## src/rtl/if_fetch_unit_if.sv

```systemverilog
// -----------------------------------------------------------------------------
// if_fetch_unit_if
// Groups the signals between the IF-stage fetch controller and its neighbours:
// the PC register, the redirect/flush source, instruction memory and IF/ID.
//
// Signals:
//   pc              PC register value feeding the fetch controller
//   pc_write        PC register update enable
//   flush           redirect/kill; the PC mux carries the target this cycle
//   imem_req_*      fetch request (valid/ready/address)
//   imem_resp_*     single-cycle response pulse with the fetched word
//   id_valid/ready  IF/ID handshake
//   id_pc/id_instr  contents of IF/ID
//   id_fault        misaligned-fetch marker (only with FETCH_MISALIGN_CHK_EN)
//
// Modports:
//   master  the fetch controller's view
//   slave   the surrounding pipeline/memory view
//
// Optional feature macro: FETCH_MISALIGN_CHK_EN adds id_fault.
// -----------------------------------------------------------------------------
interface if_fetch_unit_if #(
  parameter int ADDR_W  = 32,
  parameter int INSTR_W = 32
);
  logic [ADDR_W-1:0]  pc;
  logic               pc_write;
  logic               flush;
  logic               imem_req_valid;
  logic               imem_req_ready;
  logic [ADDR_W-1:0]  imem_req_addr;
  logic               imem_resp_valid;
  logic [INSTR_W-1:0] imem_resp_data;
  logic               id_valid;
  logic               id_ready;
  logic [ADDR_W-1:0]  id_pc;
  logic [INSTR_W-1:0] id_instr;
`ifdef FETCH_MISALIGN_CHK_EN
  logic               id_fault;
`endif

  modport master (
    input  pc, flush, imem_req_ready, imem_resp_valid, imem_resp_data, id_ready,
    output pc_write, imem_req_valid, imem_req_addr, id_valid, id_pc, id_instr
`ifdef FETCH_MISALIGN_CHK_EN
    , output id_fault
`endif
  );

  modport slave (
    output pc, flush, imem_req_ready, imem_resp_valid, imem_resp_data, id_ready,
    input  pc_write, imem_req_valid, imem_req_addr, id_valid, id_pc, id_instr
`ifdef FETCH_MISALIGN_CHK_EN
    , input id_fault
`endif
  );
endinterface

```

## src/rtl/if_fetch_unit.sv

```systemverilog
// -----------------------------------------------------------------------------
// if_fetch_unit
// IF-stage fetch controller. Issues one instruction-memory request at a time
// from the architectural PC, enables the PC register only when a request is
// accepted or a redirect happens, and presents fetched words to IF/ID through
// a valid/ready handshake. A one-entry hold buffer absorbs a response that
// arrives while IF/ID is stalled; a flush kills IF/ID, the hold buffer and any
// in-flight response.
//
// Ports:
//   clk   rising-edge clock
//   rst   synchronous, active-high reset
//   bus   if_fetch_unit_if.master (PC, flush, imem request/response, IF/ID)
//
// Optional feature macro: FETCH_MISALIGN_CHK_EN
//   When defined, a PC with non-zero low bits is not fetched; instead IF/ID
//   receives a NOP tagged with id_fault, and fetch parks until a flush.
// -----------------------------------------------------------------------------
module if_fetch_unit #(
  parameter int ADDR_W  = 32,
  parameter int INSTR_W = 32
) (
  input  logic             clk,
  input  logic             rst,
  if_fetch_unit_if.master  bus
);

  typedef enum logic [1:0] {
    ST_REQ   = 2'd0,
    ST_WAIT  = 2'd1,
    ST_HOLD  = 2'd2,
    ST_DRAIN = 2'd3
  } state_t;

  state_t             state_r, state_nxt_s;
  logic [ADDR_W-1:0]  req_pc_r, req_pc_nxt_s;
  logic [ADDR_W-1:0]  hold_pc_r, hold_pc_nxt_s;
  logic [INSTR_W-1:0] hold_instr_r, hold_instr_nxt_s;
  logic               id_valid_r, id_valid_nxt_s;
  logic [ADDR_W-1:0]  id_pc_r, id_pc_nxt_s;
  logic [INSTR_W-1:0] id_instr_r, id_instr_nxt_s;
  logic               req_valid_s;
  logic               pc_write_s;
  logic               slot_free_s;
  logic               misalign_s;

`ifdef FETCH_MISALIGN_CHK_EN
  localparam logic [INSTR_W-1:0] NOP_INSTR = INSTR_W'(32'h0000_0013);
  logic fault_r, fault_nxt_s;
  // Set once the fault NOP has been handed to IF/ID so it is not repeated.
  logic lock_r, lock_nxt_s;
  assign misalign_s = (bus.pc[1:0] != 2'b00);
`else
  assign misalign_s = 1'b0;
`endif

  // IF/ID can take a new word when empty or being drained this cycle.
  assign slot_free_s = !id_valid_r || bus.id_ready;

  // Next-state, request and IF/ID load decisions.
  always_comb begin
    state_nxt_s      = state_r;
    req_pc_nxt_s     = req_pc_r;
    hold_pc_nxt_s    = hold_pc_r;
    hold_instr_nxt_s = hold_instr_r;
    id_valid_nxt_s   = id_valid_r && !bus.id_ready;
    id_pc_nxt_s      = id_pc_r;
    id_instr_nxt_s   = id_instr_r;
    req_valid_s      = 1'b0;
    pc_write_s       = 1'b0;
`ifdef FETCH_MISALIGN_CHK_EN
    fault_nxt_s      = fault_r;
    lock_nxt_s       = lock_r;
`endif

    if (bus.flush) begin
      // Redirect: PC loads the target; a pending response must be swallowed.
      pc_write_s     = 1'b1;
      id_valid_nxt_s = 1'b0;
`ifdef FETCH_MISALIGN_CHK_EN
      lock_nxt_s     = 1'b0;
`endif
      if (((state_r == ST_WAIT) || (state_r == ST_DRAIN)) && !bus.imem_resp_valid) begin
        state_nxt_s = ST_DRAIN;
      end else begin
        state_nxt_s = ST_REQ;
      end
    end else begin
      case (state_r)
        ST_REQ: begin
          if (misalign_s) begin
`ifdef FETCH_MISALIGN_CHK_EN
            if (!lock_r && slot_free_s) begin
              id_valid_nxt_s = 1'b1;
              id_pc_nxt_s    = bus.pc;
              id_instr_nxt_s = NOP_INSTR;
              fault_nxt_s    = 1'b1;
              lock_nxt_s     = 1'b1;
            end else begin
              lock_nxt_s     = lock_r;
            end
`endif
          end else begin
            req_valid_s = 1'b1;
            if (bus.imem_req_ready) begin
              pc_write_s   = 1'b1;
              req_pc_nxt_s = bus.pc;
              state_nxt_s  = ST_WAIT;
            end else begin
              state_nxt_s  = ST_REQ;
            end
          end
        end
        ST_WAIT: begin
          if (bus.imem_resp_valid) begin
            if (slot_free_s) begin
              id_valid_nxt_s = 1'b1;
              id_pc_nxt_s    = req_pc_r;
              id_instr_nxt_s = bus.imem_resp_data;
`ifdef FETCH_MISALIGN_CHK_EN
              fault_nxt_s    = 1'b0;
`endif
              state_nxt_s    = ST_REQ;
            end else begin
              hold_pc_nxt_s    = req_pc_r;
              hold_instr_nxt_s = bus.imem_resp_data;
              state_nxt_s      = ST_HOLD;
            end
          end else begin
            state_nxt_s = ST_WAIT;
          end
        end
        ST_HOLD: begin
          // Only entered with IF/ID occupied, so id_ready is the free condition.
          if (bus.id_ready) begin
            id_valid_nxt_s = 1'b1;
            id_pc_nxt_s    = hold_pc_r;
            id_instr_nxt_s = hold_instr_r;
`ifdef FETCH_MISALIGN_CHK_EN
            fault_nxt_s    = 1'b0;
`endif
            state_nxt_s    = ST_REQ;
          end else begin
            state_nxt_s    = ST_HOLD;
          end
        end
        ST_DRAIN: begin
          if (bus.imem_resp_valid) begin
            state_nxt_s = ST_REQ;
          end else begin
            state_nxt_s = ST_DRAIN;
          end
        end
        default: begin
          state_nxt_s = ST_REQ;
        end
      endcase
    end

`ifdef FETCH_MISALIGN_CHK_EN
    // The fault tag never outlives the entry it belongs to.
    fault_nxt_s = fault_nxt_s && id_valid_nxt_s;
`endif
  end

  // State, request bookkeeping, hold buffer and IF/ID registers.
  always_ff @(posedge clk) begin
    if (rst) begin
      state_r      <= ST_REQ;
      req_pc_r     <= '0;
      hold_pc_r    <= '0;
      hold_instr_r <= '0;
      id_valid_r   <= 1'b0;
      id_pc_r      <= '0;
      id_instr_r   <= '0;
`ifdef FETCH_MISALIGN_CHK_EN
      fault_r      <= 1'b0;
      lock_r       <= 1'b0;
`endif
    end else begin
      state_r      <= state_nxt_s;
      req_pc_r     <= req_pc_nxt_s;
      hold_pc_r    <= hold_pc_nxt_s;
      hold_instr_r <= hold_instr_nxt_s;
      id_valid_r   <= id_valid_nxt_s;
      id_pc_r      <= id_pc_nxt_s;
      id_instr_r   <= id_instr_nxt_s;
`ifdef FETCH_MISALIGN_CHK_EN
      fault_r      <= fault_nxt_s;
      lock_r       <= lock_nxt_s;
`endif
    end
  end

  // Request and PC enable are combinational so acceptance and PC advance
  // happen in the same cycle; both are forced low during reset.
  assign bus.imem_req_valid = req_valid_s && !rst;
  assign bus.imem_req_addr  = bus.pc;
  assign bus.pc_write       = pc_write_s && !rst;
  assign bus.id_valid       = id_valid_r;
  assign bus.id_pc          = id_pc_r;
  assign bus.id_instr       = id_instr_r;
`ifdef FETCH_MISALIGN_CHK_EN
  assign bus.id_fault       = fault_r;
`endif

endmodule

```

## src/flat_wrapper.sv

```systemverilog
// flat-port wrapper written by rule: the top's interface ports become plain ports
module if_fetch_unit_flat 
#(
  parameter int ADDR_W  = 32,
  parameter int INSTR_W = 32
)
  (clk, rst, bus_pc, bus_flush, bus_imem_req_ready, bus_imem_resp_valid, bus_imem_resp_data, bus_id_ready, bus_pc_write, bus_imem_req_valid, bus_imem_req_addr, bus_id_valid, bus_id_pc, bus_id_instr);
  if_fetch_unit_if #(.ADDR_W(ADDR_W), .INSTR_W(INSTR_W)) bus_i ();
  input  logic clk;
  input  logic rst;
  input wire logic [$bits(bus_i.pc)-1:0] bus_pc;
  input wire logic [$bits(bus_i.flush)-1:0] bus_flush;
  input wire logic [$bits(bus_i.imem_req_ready)-1:0] bus_imem_req_ready;
  input wire logic [$bits(bus_i.imem_resp_valid)-1:0] bus_imem_resp_valid;
  input wire logic [$bits(bus_i.imem_resp_data)-1:0] bus_imem_resp_data;
  input wire logic [$bits(bus_i.id_ready)-1:0] bus_id_ready;
  output wire logic [$bits(bus_i.pc_write)-1:0] bus_pc_write;
  output wire logic [$bits(bus_i.imem_req_valid)-1:0] bus_imem_req_valid;
  output wire logic [$bits(bus_i.imem_req_addr)-1:0] bus_imem_req_addr;
  output wire logic [$bits(bus_i.id_valid)-1:0] bus_id_valid;
  output wire logic [$bits(bus_i.id_pc)-1:0] bus_id_pc;
  output wire logic [$bits(bus_i.id_instr)-1:0] bus_id_instr;
  assign bus_i.pc = bus_pc;
  assign bus_i.flush = bus_flush;
  assign bus_i.imem_req_ready = bus_imem_req_ready;
  assign bus_i.imem_resp_valid = bus_imem_resp_valid;
  assign bus_i.imem_resp_data = bus_imem_resp_data;
  assign bus_i.id_ready = bus_id_ready;
  assign bus_pc_write = bus_i.pc_write;
  assign bus_imem_req_valid = bus_i.imem_req_valid;
  assign bus_imem_req_addr = bus_i.imem_req_addr;
  assign bus_id_valid = bus_i.id_valid;
  assign bus_id_pc = bus_i.id_pc;
  assign bus_id_instr = bus_i.id_instr;
  if_fetch_unit #(.ADDR_W(ADDR_W), .INSTR_W(INSTR_W)) u_core (.clk(clk), .rst(rst), .bus(bus_i));
endmodule
```

## config.mk

```make
export PLATFORM = ihp-sg13g2
export DESIGN_NAME = if_fetch_unit_flat
export DESIGN_NICKNAME = d
export VERILOG_FILES = /design/src/rtl/if_fetch_unit_if.sv /design/src/rtl/if_fetch_unit.sv /design/src/flat_wrapper.sv
export SDC_FILE = /design/constraint.sdc
export NUM_CORES = 1
export LEC_CHECK = 0
export BUFFER_PORTS_ARGS = -buffer_cell sg13g2_buf_2
export CAP_MARGIN = 10
export CORE_AREA = 18 18 190 193
export DETAILED_ROUTE_END_ITERATION = 16
export DIE_AREA = 0 0 208 211
export PLACE_DENSITY = 0.73
export SYNTH_ARGS = -nofsm -noshare
export SYNTH_HDL_FRONTEND = slang
export SYNTH_SLANG_ARGS = --single-unit
export TNS_END_PERCENT = 5
```

## constraint.sdc

```tcl
create_clock -name clk -period 1.19 [get_ports clk]
set_clock_uncertainty 0.1 [all_clocks]
set_input_delay 0.0595 -clock clk [delete_from_list [all_inputs] [get_ports clk]]
set_output_delay 0.0595 -clock clk [all_outputs]
set_load 0.1 [all_outputs]
```

### Word level (Yosys, flattened, before mapping)

Cells that the tools add are included.

* register bits after elaboration: 163
* latch bits: 0
* memory bits (writable): 0
* memory bits (read-only): 0
* input bits: 70
* memories kept: 0

* add/subtract/negate cells: 0
* multipliers: 0
* div/mod/pow operators: 0
* order comparisons: 0
* equal/unequal tests: 6
* shifts and indexed selects: 0
* muxes and demuxes: 25
* bitwise logic cells: 2
* reductions and logical operators: 16

Operators with widths (number)
* 2-to-1 mux 32 bit: 6
* case mux 32 bit (2 select lines): 2
* 2-to-1 mux 2 bit: 6
* 2-to-1 mux 1 bit: 9
* case mux 2 bit (4 select lines): 1
* AND reduction 5 bit: 1
* equality test 2 bit (second input constant): 2
* logical AND 1 bit: 4
* logical NOT 1 bit: 4
* != test 2 bit (second input constant): 2
* AND reduction 4 bit: 1
* AND reduction 3 bit: 1
* equality test 2 x 1 -> 1 bit (second input constant): 1
* logical NOT 2 bit: 1
* logical OR 1 bit: 2
* != test 2 x 1 -> 1 bit (second input constant): 1
* NOT 1 bit: 2
* case mux 1 bit (2 select lines): 1
* nonzero test 2 bit: 1
* OR reduction 2 bit: 1

### Longest topological paths before layout

Gate-level depths: netlist of run 1.

* word-level depth: 6
* depth in mapped cells: 8
* gate-level depth less buffers: 4

### Worst setup path after synthesis of run 1

Ideal clock, no wire load.

* path kind: input port to output port
* from: in bus_flush
* to: out bus_imem_req_valid
* data arrival time: 1.719 ns
* data required time: 1.031 ns
* setup slack: -0.688 ns
* cell stages on the path: 4
* path buffers: 3
* cells stage by stage: buf_4 > buf_1 > buf_1 > nor4_1

* longest elaborated chain between the ends: 2

RTL lines
* start: declaration: RTL line flat_wrapper.sv:12 `input wire logic [$bits(bus_i.flush)-1:0] bus_flush;`
* 2-to-1 mux 1 bit: RTL line if_fetch_unit.sv:76 `if (bus.flush) begin`
* logical AND 1 bit: RTL line if_fetch_unit.sv:197 `assign bus.imem_req_valid = req_valid_s && !rst;`
* end: declaration: RTL line flat_wrapper.sv:18 `output wire logic [$bits(bus_i.imem_req_valid)-1:0] bus_imem_req_valid;`

Every way passes these cells.

### Worst setup path in the final report of run 1

* from: reg u_core.state_r[1]
* to: out bus_imem_req_valid

* longest elaborated chain between the ends: 4

RTL lines
* start: declaration: RTL line if_fetch_unit.sv:35 `state_t state_r, state_nxt_s;`
* start signal: assignment: RTL line if_fetch_unit.sv:181 `state_r <= state_nxt_s;`
* logical NOT 2 bit: RTL line if_fetch_unit.sv:89 `case (state_r)`
* 2-to-1 mux 1 bit: RTL line if_fetch_unit.sv:89
* 2-to-1 mux 1 bit: RTL line if_fetch_unit.sv:76
* logical AND 1 bit: RTL line if_fetch_unit.sv:197

Every way passes these cells.

==> flow_metrics.tcl, run 1 <==
set metrics [dict create \
    postRouteAntennaNets 0 \
    fin_ws_ns -0.0861 \
    power_frac_seq 0.516 \
    area_delta_synth_final_pct 44.6 \
    regArea_sq_um 7990 \
    swShare 0.184 \
    timing.final.crit_share 1.07 \
    drv_fanout 1 \
    whs_endpoint "u_core.hold_instr_r[10]" \
    die_w_microns 208 \
    finalHoldViolCount 0 \
    first_iter_violations 346 \
    diodes 0 \
    die-height_microns 211 \
    synth_top_area_share 0.551 \
    cts.reportedPaths.clkPinSlew_ns 0.03 \
    reg2reg_from "u_core.state_r[1]" \
    min-delay-start "rst" \
    yosysSeqAreaShare 0.551 \
    slew_headroom 0.905 \
    setup_tns_ns -0.223 \
    grt-ovfl-total 0 \
    fillers 1298 \
    multi_input_area_sq_um 5290 \
    cts_num_sinks 163 \
    p_comb_frac 0.089 \
    p_int_mw 12.1 \
    whs_ns 0.0245 \
    clockBufferDepth 3 \
    setup_violations 15 \
    failed_checks "fanout limit, setup timing" \
    stdcell_count 1334 \
    cts_htree_levels 5 \
    drc 0 \
    viasPerCell 5.15 \
    worstPathRequired_ns 1.03 \
    drtPass1Iterations 4 \
    initial_utilization 0.487 \
    grt_pass1_wl_mm 48.5 \
    cp-end-kind "output port" \
    drive_gt1_frac 0.239 \
    grt_max_degree 17 \
    worstPathCellList "buf_4 -> buf_2 -> nor4_2 -> buf_16" \
    rsz0062_at_grt "true" \
    cts_tree "built" \
    hold_path_depth 3 \
    worstSkewPairLatency_ns 0.37 \
    numCtsBuffers 49 \
    period_needed_ns 1.28 \
    grt_util_all_layers 0.0946 \
    wl_per_cell_microns 23.4 \
    gp_congestion 0.537 \
    dieArea_sq_um 43900 \
    drv_slew 0 \
    synth_area_leader_cell "dfrbpq_1" \
    worst_pin_slew_ns 0.238 \
    ir_drop_mv 17.3 \
    grt_antenna_before_repair 0 \
    slowest_stage "nor4_2" \
    leakage_nw 731 \
    netlist_top_cells_area "dfrbpq_1, mux2_1, nand2_1, a221oi_1, a21oi_1" \
    port_buffers 168 \
    fp-row-count 46 \
    syn_area_sq_um 14500 \
    reg2reg_to "u_core.bus.id_instr[26]" \
    well_tap_count 0 \
    crit_path_start_kind "flop" \
    layout.nets 1402 \
    ff2ff_setup_slack_ns -0.03 \
    cp.arrival_ns 1.12 \
    num_vias 6870 \
    drv_cap 0 \
    hold_path.class "in2reg" \
    slowest_delay_ns 0.23 \
    ys_ff_latch 163 \
    drt-total-wl_mm 31.3 \
    synth_area_per_cell_sq_um 17.3 \
    ios 169 \
    p_per_area_nw_per_um2 704 \
    p_clk_frac 0.395 \
    path_class "reg2out" \
    synth_cells 837 \
    netSwitchingPower_mw 2.71 \
    root_buffer "buf_8" \
    ys_types 21 \
    yosysWarnings 1 \
    coreArea_sq_um 29800 \
    max_freq_mhz 784 \
    cp_max_fo 6 \
    placed_cells 1205 \
    dpl.hpwl_mm 23.1 \
    reg2reg_depth 7 \
    outcome "finished with violations" \
    grt_pass1_vias 7340 \
]
[registers in the layout (all words and copies together) (netlist names)]
| signal | cells |
|---|---|
| u_core.state_r | 2 |
| u_core.bus.id_valid | 1 |
| u_core.bus.id_instr | 32 |
| u_core.bus.id_pc | 32 |
| u_core.hold_instr_r | 32 |
| u_core.req_pc_r | 32 |
| u_core.hold_pc_r | 32 |
[layer usage]
layer | global-route usage | wire length, microns
Metal2 | 0.243 | 17700
Metal3 | 0.145 | 13200
Metal4 | 0 | 398
Metal5 | 0 | 0
[power groups by stage]
stage | clock network [mW] | logic, mW | registers [mW]
final | 5.83 | 1.31 | 7.62
after global routing | 6.13 | 1.40 | 7.63
after CTS | 5.87 | 1.29 | 7.62
after detailed placement | 0 | 1.12 | 7.68
after global placement | 0 | 1.11 | 7.68
after floorplan | 0 | 0.581 | 7.88
[cell families after synthesis]
| logic type | synth area share |
|---|---|
| other | 0.000500 |
| buffers and inverters | 0.0928 |
| AOI/OAI and AO/OA | 0.126 |
| muxes | 0.0801 |
| and+or+nand+nor | 0.150 |
| DFF | 0.551 |
[worst max-delay path, delay by kind of cell (launching register included)]
kind                   cells  cell delay, ns
and+or+nand+nor            1            0.23
DFF                        1            0.20
buffers and inverters      3            0.31
[cells in the final DEF, fill, tap and decap left out, drive strengths merged]
cell           n
a21oi         98
a221oi        64
and2           2
and4           1
buf          364
dfrbpq       163
dlygate4sd3   72
inv           68
mux2          64
nand2        129
nand2b        67
nand3b         3
nor2          69
nor2b          3
nor3           2
nor4           1
o21ai          1
tiehi        163
[metrics by stage]
stage	setup WS, ns	total power [mW]	cell area, sq um	utilization
after floorplan	-0.0956	8.47	15800	-
after global placement	-0.0603	8.79	17900	0.600
after detailed placement	-0.275	8.81	17900	0.600
after CTS	-0.0429	14.8	20800	0.697
after global routing	-0.138	15.2	21000	0.704
final	-0.0861	14.8	21000	0.704
[cells in the mapped netlist, drive strengths merged]
master,instances
inv,65
nor2b,3
nor3,2
nand2,129
buf,104
mux2,64
o21ai,1
and4,1
nand2b,67
nand3b,3
a21oi,98
and2,2
dfrbpq,163
nor2,69
nor4,1
a221oi,64
tiehi,1
[cell type report]
cell class / instances / share of cell area
clock buffers: 50 / 0.0721
clock inverters: 3 / 0.000779
inverters: 65 / 0.0169
multi-input cells: 504 / 0.252
flip-flops and latches: 163 / 0.381
tie cells: 163 / 0.0564
repair buffers: 386 / 0.221
[how the worst max path moves through the flow]
stage,start,end,cells after the start
floorplan,bus_flush,bus_imem_req_valid,4
global placement,u_core.state_r[1],u_core.bus.id_instr[5],6
detailed placement,u_core.state_r[1],u_core.bus.id_instr[26],7
CTS,u_core.state_r[1],bus_imem_req_valid,3
global route,u_core.state_r[1],u_core.bus.id_instr[26],7
finish,u_core.state_r[1],bus_imem_req_valid,4
[what timing repair did]
action / 4_1_cts / 5_1_grt
cloned: 0 / 0
hold buffers: 72 / 0
resized for setup: 26 / 28
endpoints found under the setup margin: 138 / 115
pin swaps: 17 / 15
setup buffers: 2 / 2
hold endpoints to repair: 100 / 0
Note: power is estimated with default switching activity, not from simulation.
==> run 2, diff against run 1 <==
--- a/config.mk
+++ b/config.mk
@@ -7,9 +7,11 @@
 export LEC_CHECK = 0
 export BUFFER_PORTS_ARGS = -buffer_cell sg13g2_buf_2
 export CAP_MARGIN = 10
-export CORE_AREA = 18 18 190 193
+export CELL_PAD_IN_SITES_DETAIL_PLACEMENT = 0
+export CELL_PAD_IN_SITES_GLOBAL_PLACEMENT = 2
+export CORE_AREA = 18 18 229 232
 export DETAILED_ROUTE_END_ITERATION = 16
-export DIE_AREA = 0 0 208 211
+export DIE_AREA = 0 0 247 250
 export PLACE_DENSITY = 0.73
 export SYNTH_ARGS = -nofsm -noshare
 export SYNTH_HDL_FRONTEND = slang
==> flow_metrics.tcl, run 2 (synthesis gave the netlist of run 1 again) <==
set metrics [dict create \
    cts.reportedPaths.clkPinSlew_ns 0.03 \
    final_cell_mix "buf_2, tiehi, dfrbpq_1" \
    grt_max_degree 17 \
    first_iter_violations 216 \
    num_vias 6640 \
    layout.nets 1393 \
    coreArea_sq_um 44600 \
    numCtsBuffers 49 \
    cts_num_sinks 163 \
    worst_pin_slew_ns 0.239 \
    p_per_area_nw_per_um2 702 \
    crit_path_start_kind "flop" \
    setup_violations 66 \
    worstPathCellList "nand3b_1 -> o21ai_1 -> nand2b_1 -> buf_2 -> buf_4 -> buf_8 -> a221oi_1" \
    drive_gt1_frac 0.249 \
    worstSkewPairLatency_ns 0.37 \
    grt_pass1_vias 7344 \
    max_freq_mhz 787 \
    drc 0 \
    slew_headroom 0.905 \
    setup_tns_ns -2.00 \
    area_delta_synth_final_pct 45.0 \
    slowest_delay_ns 0.21 \
    drtPass1Iterations 4 \
    grt_util_all_layers 0.0682 \
    drv_cap 0 \
    gp_congestion 0.513 \
    fin_util 0.471 \
    stdcell_count 1325 \
    dpl.hpwl_mm 24.0 \
    port_buffers 168 \
    dieArea_sq_um 61800 \
    finalHoldViolCount 0 \
    period_needed_ns 1.27 \
    drv_slew 0 \
    multi_input_area_sq_um 5250 \
    root_buffer "buf_8" \
    slowest_stage "dfrbpq_2" \
    drv_fanout 1 \
    placed_cells 1191 \
    well_tap_count 0 \
    path_class "reg2reg" \
    viasPerCell 5.01 \
    timing.final.crit_share 1.07 \
    rsz0062_at_grt "true" \
    ir_drop_mv 12.6 \
    cp_max_fo 6 \
    die_w_microns 247 \
    grt_pass1_wl_mm 48.7 \
    cts_htree_levels 5 \
    drt-total-wl_mm 31.4 \
    fillers 2642 \
    worstPathRequired_ns 1.31 \
    grt_antenna_before_repair 0 \
    grt-ovfl-total 0 \
    failed_checks "fanout limit, setup timing" \
    cp.arrival_ns 1.39 \
    hold_path.class "in2reg" \
    wl_per_cell_microns 23.7 \
    ios 169 \
    regArea_sq_um 7990 \
    fin_ws_ns -0.0800 \
    leakage_nw 1620 \
    clockBufferDepth 3 \
    initial_utilization 0.325 \
    outcome "finished with violations" \
    cts_tree "built" \
    die-height_microns 250 \
    cp-end-kind "flop" \
    diodes 0 \
    postRouteAntennaNets 0 \
    p_total_mw 14.8 \
    final_common_cell "buf_2" \
    fp-row-count 56 \
]
==> run 2: changes by cell type in the layout (fill, tap and decap cells not counted), sizes merged <==
| cell | before | now |
|---|---|---|
| buf | 364 | 359 |
| dlygate4sd3 | 72 | 68 |
==> run 2: area by class of cell <==
class / count / share of cell area
clock inverters: 3 / 0.000777
inverters: 65 / 0.0168
repair buffers: 377 / 0.225
multi-input cells: 504 / 0.250
tie cells: 163 / 0.0563
flip-flops and latches: 163 / 0.380
clock buffers: 50 / 0.0719
==> run 2: repair_timing <==
item / CTS / global route
pin swaps: 8 / 58
gates cloned: 0 / 0
hold buffers: 68 / 0
resized for setup: 19 / 34
endpoints found under the setup margin: 98 / 157
setup buffers: 9 / 6
endpoints found under the hold margin: 103 / 0
==> run 2: worst max-delay path: cells and delay by family (launching register included) <==
family	cells	cell delay [ns]
compound gates	2	0.28
flops	1	0.21
simple gates	2	0.24
buf+inv	3	0.29
==> run 2: final timing paths <==
check / end / startpoint / slack, ns / depth (start not counted)
max: u_core.bus.id_pc[7] / u_core.state_r[0] / -0.08 / 7
min: u_core.state_r[0] / bus_imem_req_ready / 0.02 / 5
max reg2reg: u_core.bus.id_pc[7] / u_core.state_r[0] / -0.08 / 7
min reg2reg: u_core.hold_instr_r[5] / u_core.hold_instr_r[5] / 0.20 / 2
==> run 2: power by group <==
| group | switching (mW) | internal [mW] |
|---|---|---|
| clock | 1.81 | 4.00 |
| sequential | 0.0463 | 7.57 |
| combinational | 0.825 | 0.507 |
| total | 2.68 | 12.1 |
==> run 2: metrics by stage <==
stage                     setup slack [ns]  instance area [sq um]  hold WS (ns)
after floorplan                    -0.0956                  15800        0.0653
after CTS                          -0.0514                  20800        0.0322
after global placement             -0.0509                  18000         0.137
final                              -0.0800                  21000        0.0169
after detailed placement            -0.175                  18000         0.138
after global routing                -0.155                  21000        0.0360
==> run 2: layer usage <==
layer	vias up	track usage	wire length, microns
Metal2	2880	0.164	17100
Metal4	4	0.00107	234
Metal3	43	0.113	14100
Metal5	-	0	14
Metal1	3713	-	-
==> run 3, diff against run 2 <==
--- a/config.mk
+++ b/config.mk
@@ -5,14 +5,15 @@
 export SDC_FILE = /design/constraint.sdc
 export NUM_CORES = 1
 export LEC_CHECK = 0
+export ABC_AREA = 1
 export BUFFER_PORTS_ARGS = -buffer_cell sg13g2_buf_2
 export CAP_MARGIN = 10
 export CELL_PAD_IN_SITES_DETAIL_PLACEMENT = 0
 export CELL_PAD_IN_SITES_GLOBAL_PLACEMENT = 2
-export CORE_AREA = 18 18 229 232
+export CORE_AREA = 18 18 244 247
 export DETAILED_ROUTE_END_ITERATION = 16
-export DIE_AREA = 0 0 247 250
-export PLACE_DENSITY = 0.73
+export DIE_AREA = 0 0 262 265
+export PLACE_DENSITY = 0.74
 export SYNTH_ARGS = -nofsm -noshare
 export SYNTH_HDL_FRONTEND = slang
 export SYNTH_SLANG_ARGS = --single-unit
==> flow_metrics.tcl, run 3 <==
set metrics [dict create \
    area_delta_synth_final_pct 35.1 \
    syn_area_sq_um 17200 \
    hold_path.class "in2reg" \
    power_frac_seq 0.503 \
    fin_util 0.454 \
    synthTopCellsByCount "nor2_1, dfrbpq_1, nor2b_1" \
    cp_max_fo 2 \
    well_tap_count 0 \
    wl_metal2_mm 20.4 \
    ir_drop_mv 16.3 \
    wl_per_cell_microns 22.3 \
    p_comb_frac 0.113 \
    layout.nets 1672 \
    swShare 0.199 \
    gp_congestion 0.504 \
    die_w_microns 262 \
    crit_path_start_kind "flop" \
    synth_top_area_share 0.464 \
    yosysSeqAreaShare 0.464 \
    drt-total-wl_mm 35.7 \
    synth_most_common_cell "nor2_1" \
    drive_gt1_frac 0.348 \
    drv_cap 0 \
    drv_slew 0 \
    coreArea_sq_um 51200 \
    worstPathRequired_ns 1.03 \
    failed_checks "fanout limit, setup timing" \
    dpl.hpwl_mm 27.5 \
    drc 0 \
    ios 169 \
    viasPerCell 4.68 \
    setup_tns_ns -1.64 \
    netSwitchingPower_mw 3.05 \
    leakage_nw 1900 \
    worstSkewPairLatency_ns 0.37 \
    num_vias 7502 \
    root_buffer "buf_8" \
    drtPass1Iterations 4 \
    timing.final.crit_share 1.09 \
    metal4WireLength_microns 139 \
    port_buffers 168 \
    diodes 0 \
    fin_ws_ns -0.111 \
    dieArea_sq_um 69400 \
    clockBufferDepth 3 \
    cts_num_sinks 163 \
    wl_metal3_mm 15.2 \
    path_class "reg2out" \
    ys_ff_latch 163 \
    slew_headroom 0.867 \
    grt-ovfl-total 0 \
    initial_utilization 0.336 \
    final_common_cell "buf_2" \
    synth_cells 1104 \
    fillers 3176 \
    finalHoldViolCount 0 \
    postRouteAntennaNets 0 \
    p_clk_frac 0.383 \
    drv_fanout 1 \
    post-place-ws_ns -0.137 \
    grt_pass1_wl_mm 54.6 \
    synth_area_leader_cell "dfrbpq_1" \
    reg2reg_depth 10 \
    first_iter_violations 209 \
    fp-row-count 60 \
    cp.arrival_ns 1.14 \
    outcome "finished with violations" \
    grt_pass1_vias 8131 \
    rsz0062_at_grt "true" \
    max_freq_mhz 769 \
    hold_path_depth 6 \
    worst_pin_slew_ns 0.333 \
    die-height_microns 265 \
    p_per_area_nw_per_um2 659 \
    synthFlopType "dfrbpq_1" \
    grt_antenna_before_repair 0 \
    grt_max_degree 17 \
    cts.reportedPaths.clkPinSlew_ns 0.03 \
    period_needed_ns 1.30 \
    yosysWarnings 1 \
    synth_area_per_cell_sq_um 15.6 \
    cts_htree_levels 5 \
    ys_types 22 \
    cts_tree "built" \
    netlist_top_cells_area "dfrbpq_1, nor2b_1, nor2_1, nand2_2, nor3_2" \
    final_cell_mix "buf_2, nor2_1, tiehi" \
    grt_util_all_layers 0.0682 \
    numCtsBuffers 49 \
    setup_violations 92 \
    cp-end-kind "output port" \
    p_int_mw 12.3 \
]
[run 3: changes by cell type after synthesis, moves of 60 or more]
cell      delta
a21oi_1     -62
a221oi_1    -64
mux2_1      -64
nand2_1     -93
nand2_2    +102
nand2b_1    -67
nand3_1     +66
nor2_1     +110
nor2b_1    +157
nor3_2      +60
[run 3: power by group through the flow]
stage	Combinational (mW)	Clock, mW	Sequential (mW)
after global placement	1.55	0	7.77
final	1.74	5.87	7.70
after detailed placement	1.55	0	7.77
after floorplan	0.817	0	8.08
after global routing	1.87	6.27	7.71
after CTS	1.71	5.99	7.70
[run 3: worst paths after layout]
path	slack (ns)	from	end
setup / recovery	-0.11	u_core.state_r[1]	bus_imem_req_valid
hold / removal	0.05	bus_flush	u_core.state_r[1]
setup reg to reg	-0.04	u_core.state_r[1]	u_core.hold_instr_r[11]
hold reg to reg	0.20	u_core.req_pc_r[27]	u_core.req_pc_r[27]
[run 3: cell type report]
type | count | area (sq um) | share of cell area
repair buffers | 391 | 4960 | 0.213
flip-flops and latches | 163 | 7990 | 0.344
multi-input cells | 730 | 7000 | 0.301
inverters | 104 | 595 | 0.0256
clock inverters | 3 | 16.3 | 0.000703
tie cells | 163 | 1180 | 0.0509
clock buffers | 49 | 1500 | 0.0647
[run 3: kinds of logic (layout without fill, tap and decap cells)]
group	after synthesis	after routing	share of synthesized area
simple gates	662	662	0.368
buf+inv	210	547	0.131
compound gates	68	68	0.0359
flops	163	163	0.464
other cells	1	163	0.000422
[run 3: layer usage]
metal	part of all wire	global-route usage
Metal2	0.57	0.172
Metal3	0.43	0.108
Metal4	0.0039	0
Metal5	0	0
[run 3: what timing repair did]
| action | CTS | global route |
|---|---|---|
| cloned | 0 | 0 |
| hold buffers | 71 | 0 |
| endpoints found under the setup margin | 56 | 162 |
| pin swaps | 3 | 9 |
| setup buffers | 2 | 13 |
| gates resized for setup | 20 | 43 |
| hold endpoints to repair | 103 | 0 |
[run 3: per-stage QoR]
step | area, sq um | std cells | hold WS, ns | power (mW)
2_1_floorplan | 18400 | 1266 | 0.0182 | 8.90
3_3_place_gp | 20100 | 1463 | 0.157 | 9.32
3_5_place_dp | 20100 | 1465 | 0.159 | 9.32
4_1_cts | 22900 | 1590 | 0.0218 | 15.4
5_1_grt | 23200 | 1603 | 0.0547 | 15.9
6_report | 23200 | 1603 | 0.0465 | 15.3
[run 3: worst max-delay path: stages, from the launching register on]
cell,delay [ns]
dfrbpq_2,0.19
buf_8,0.07
buf_1,0.07
nor4_2,0.27
buf_16,0.18
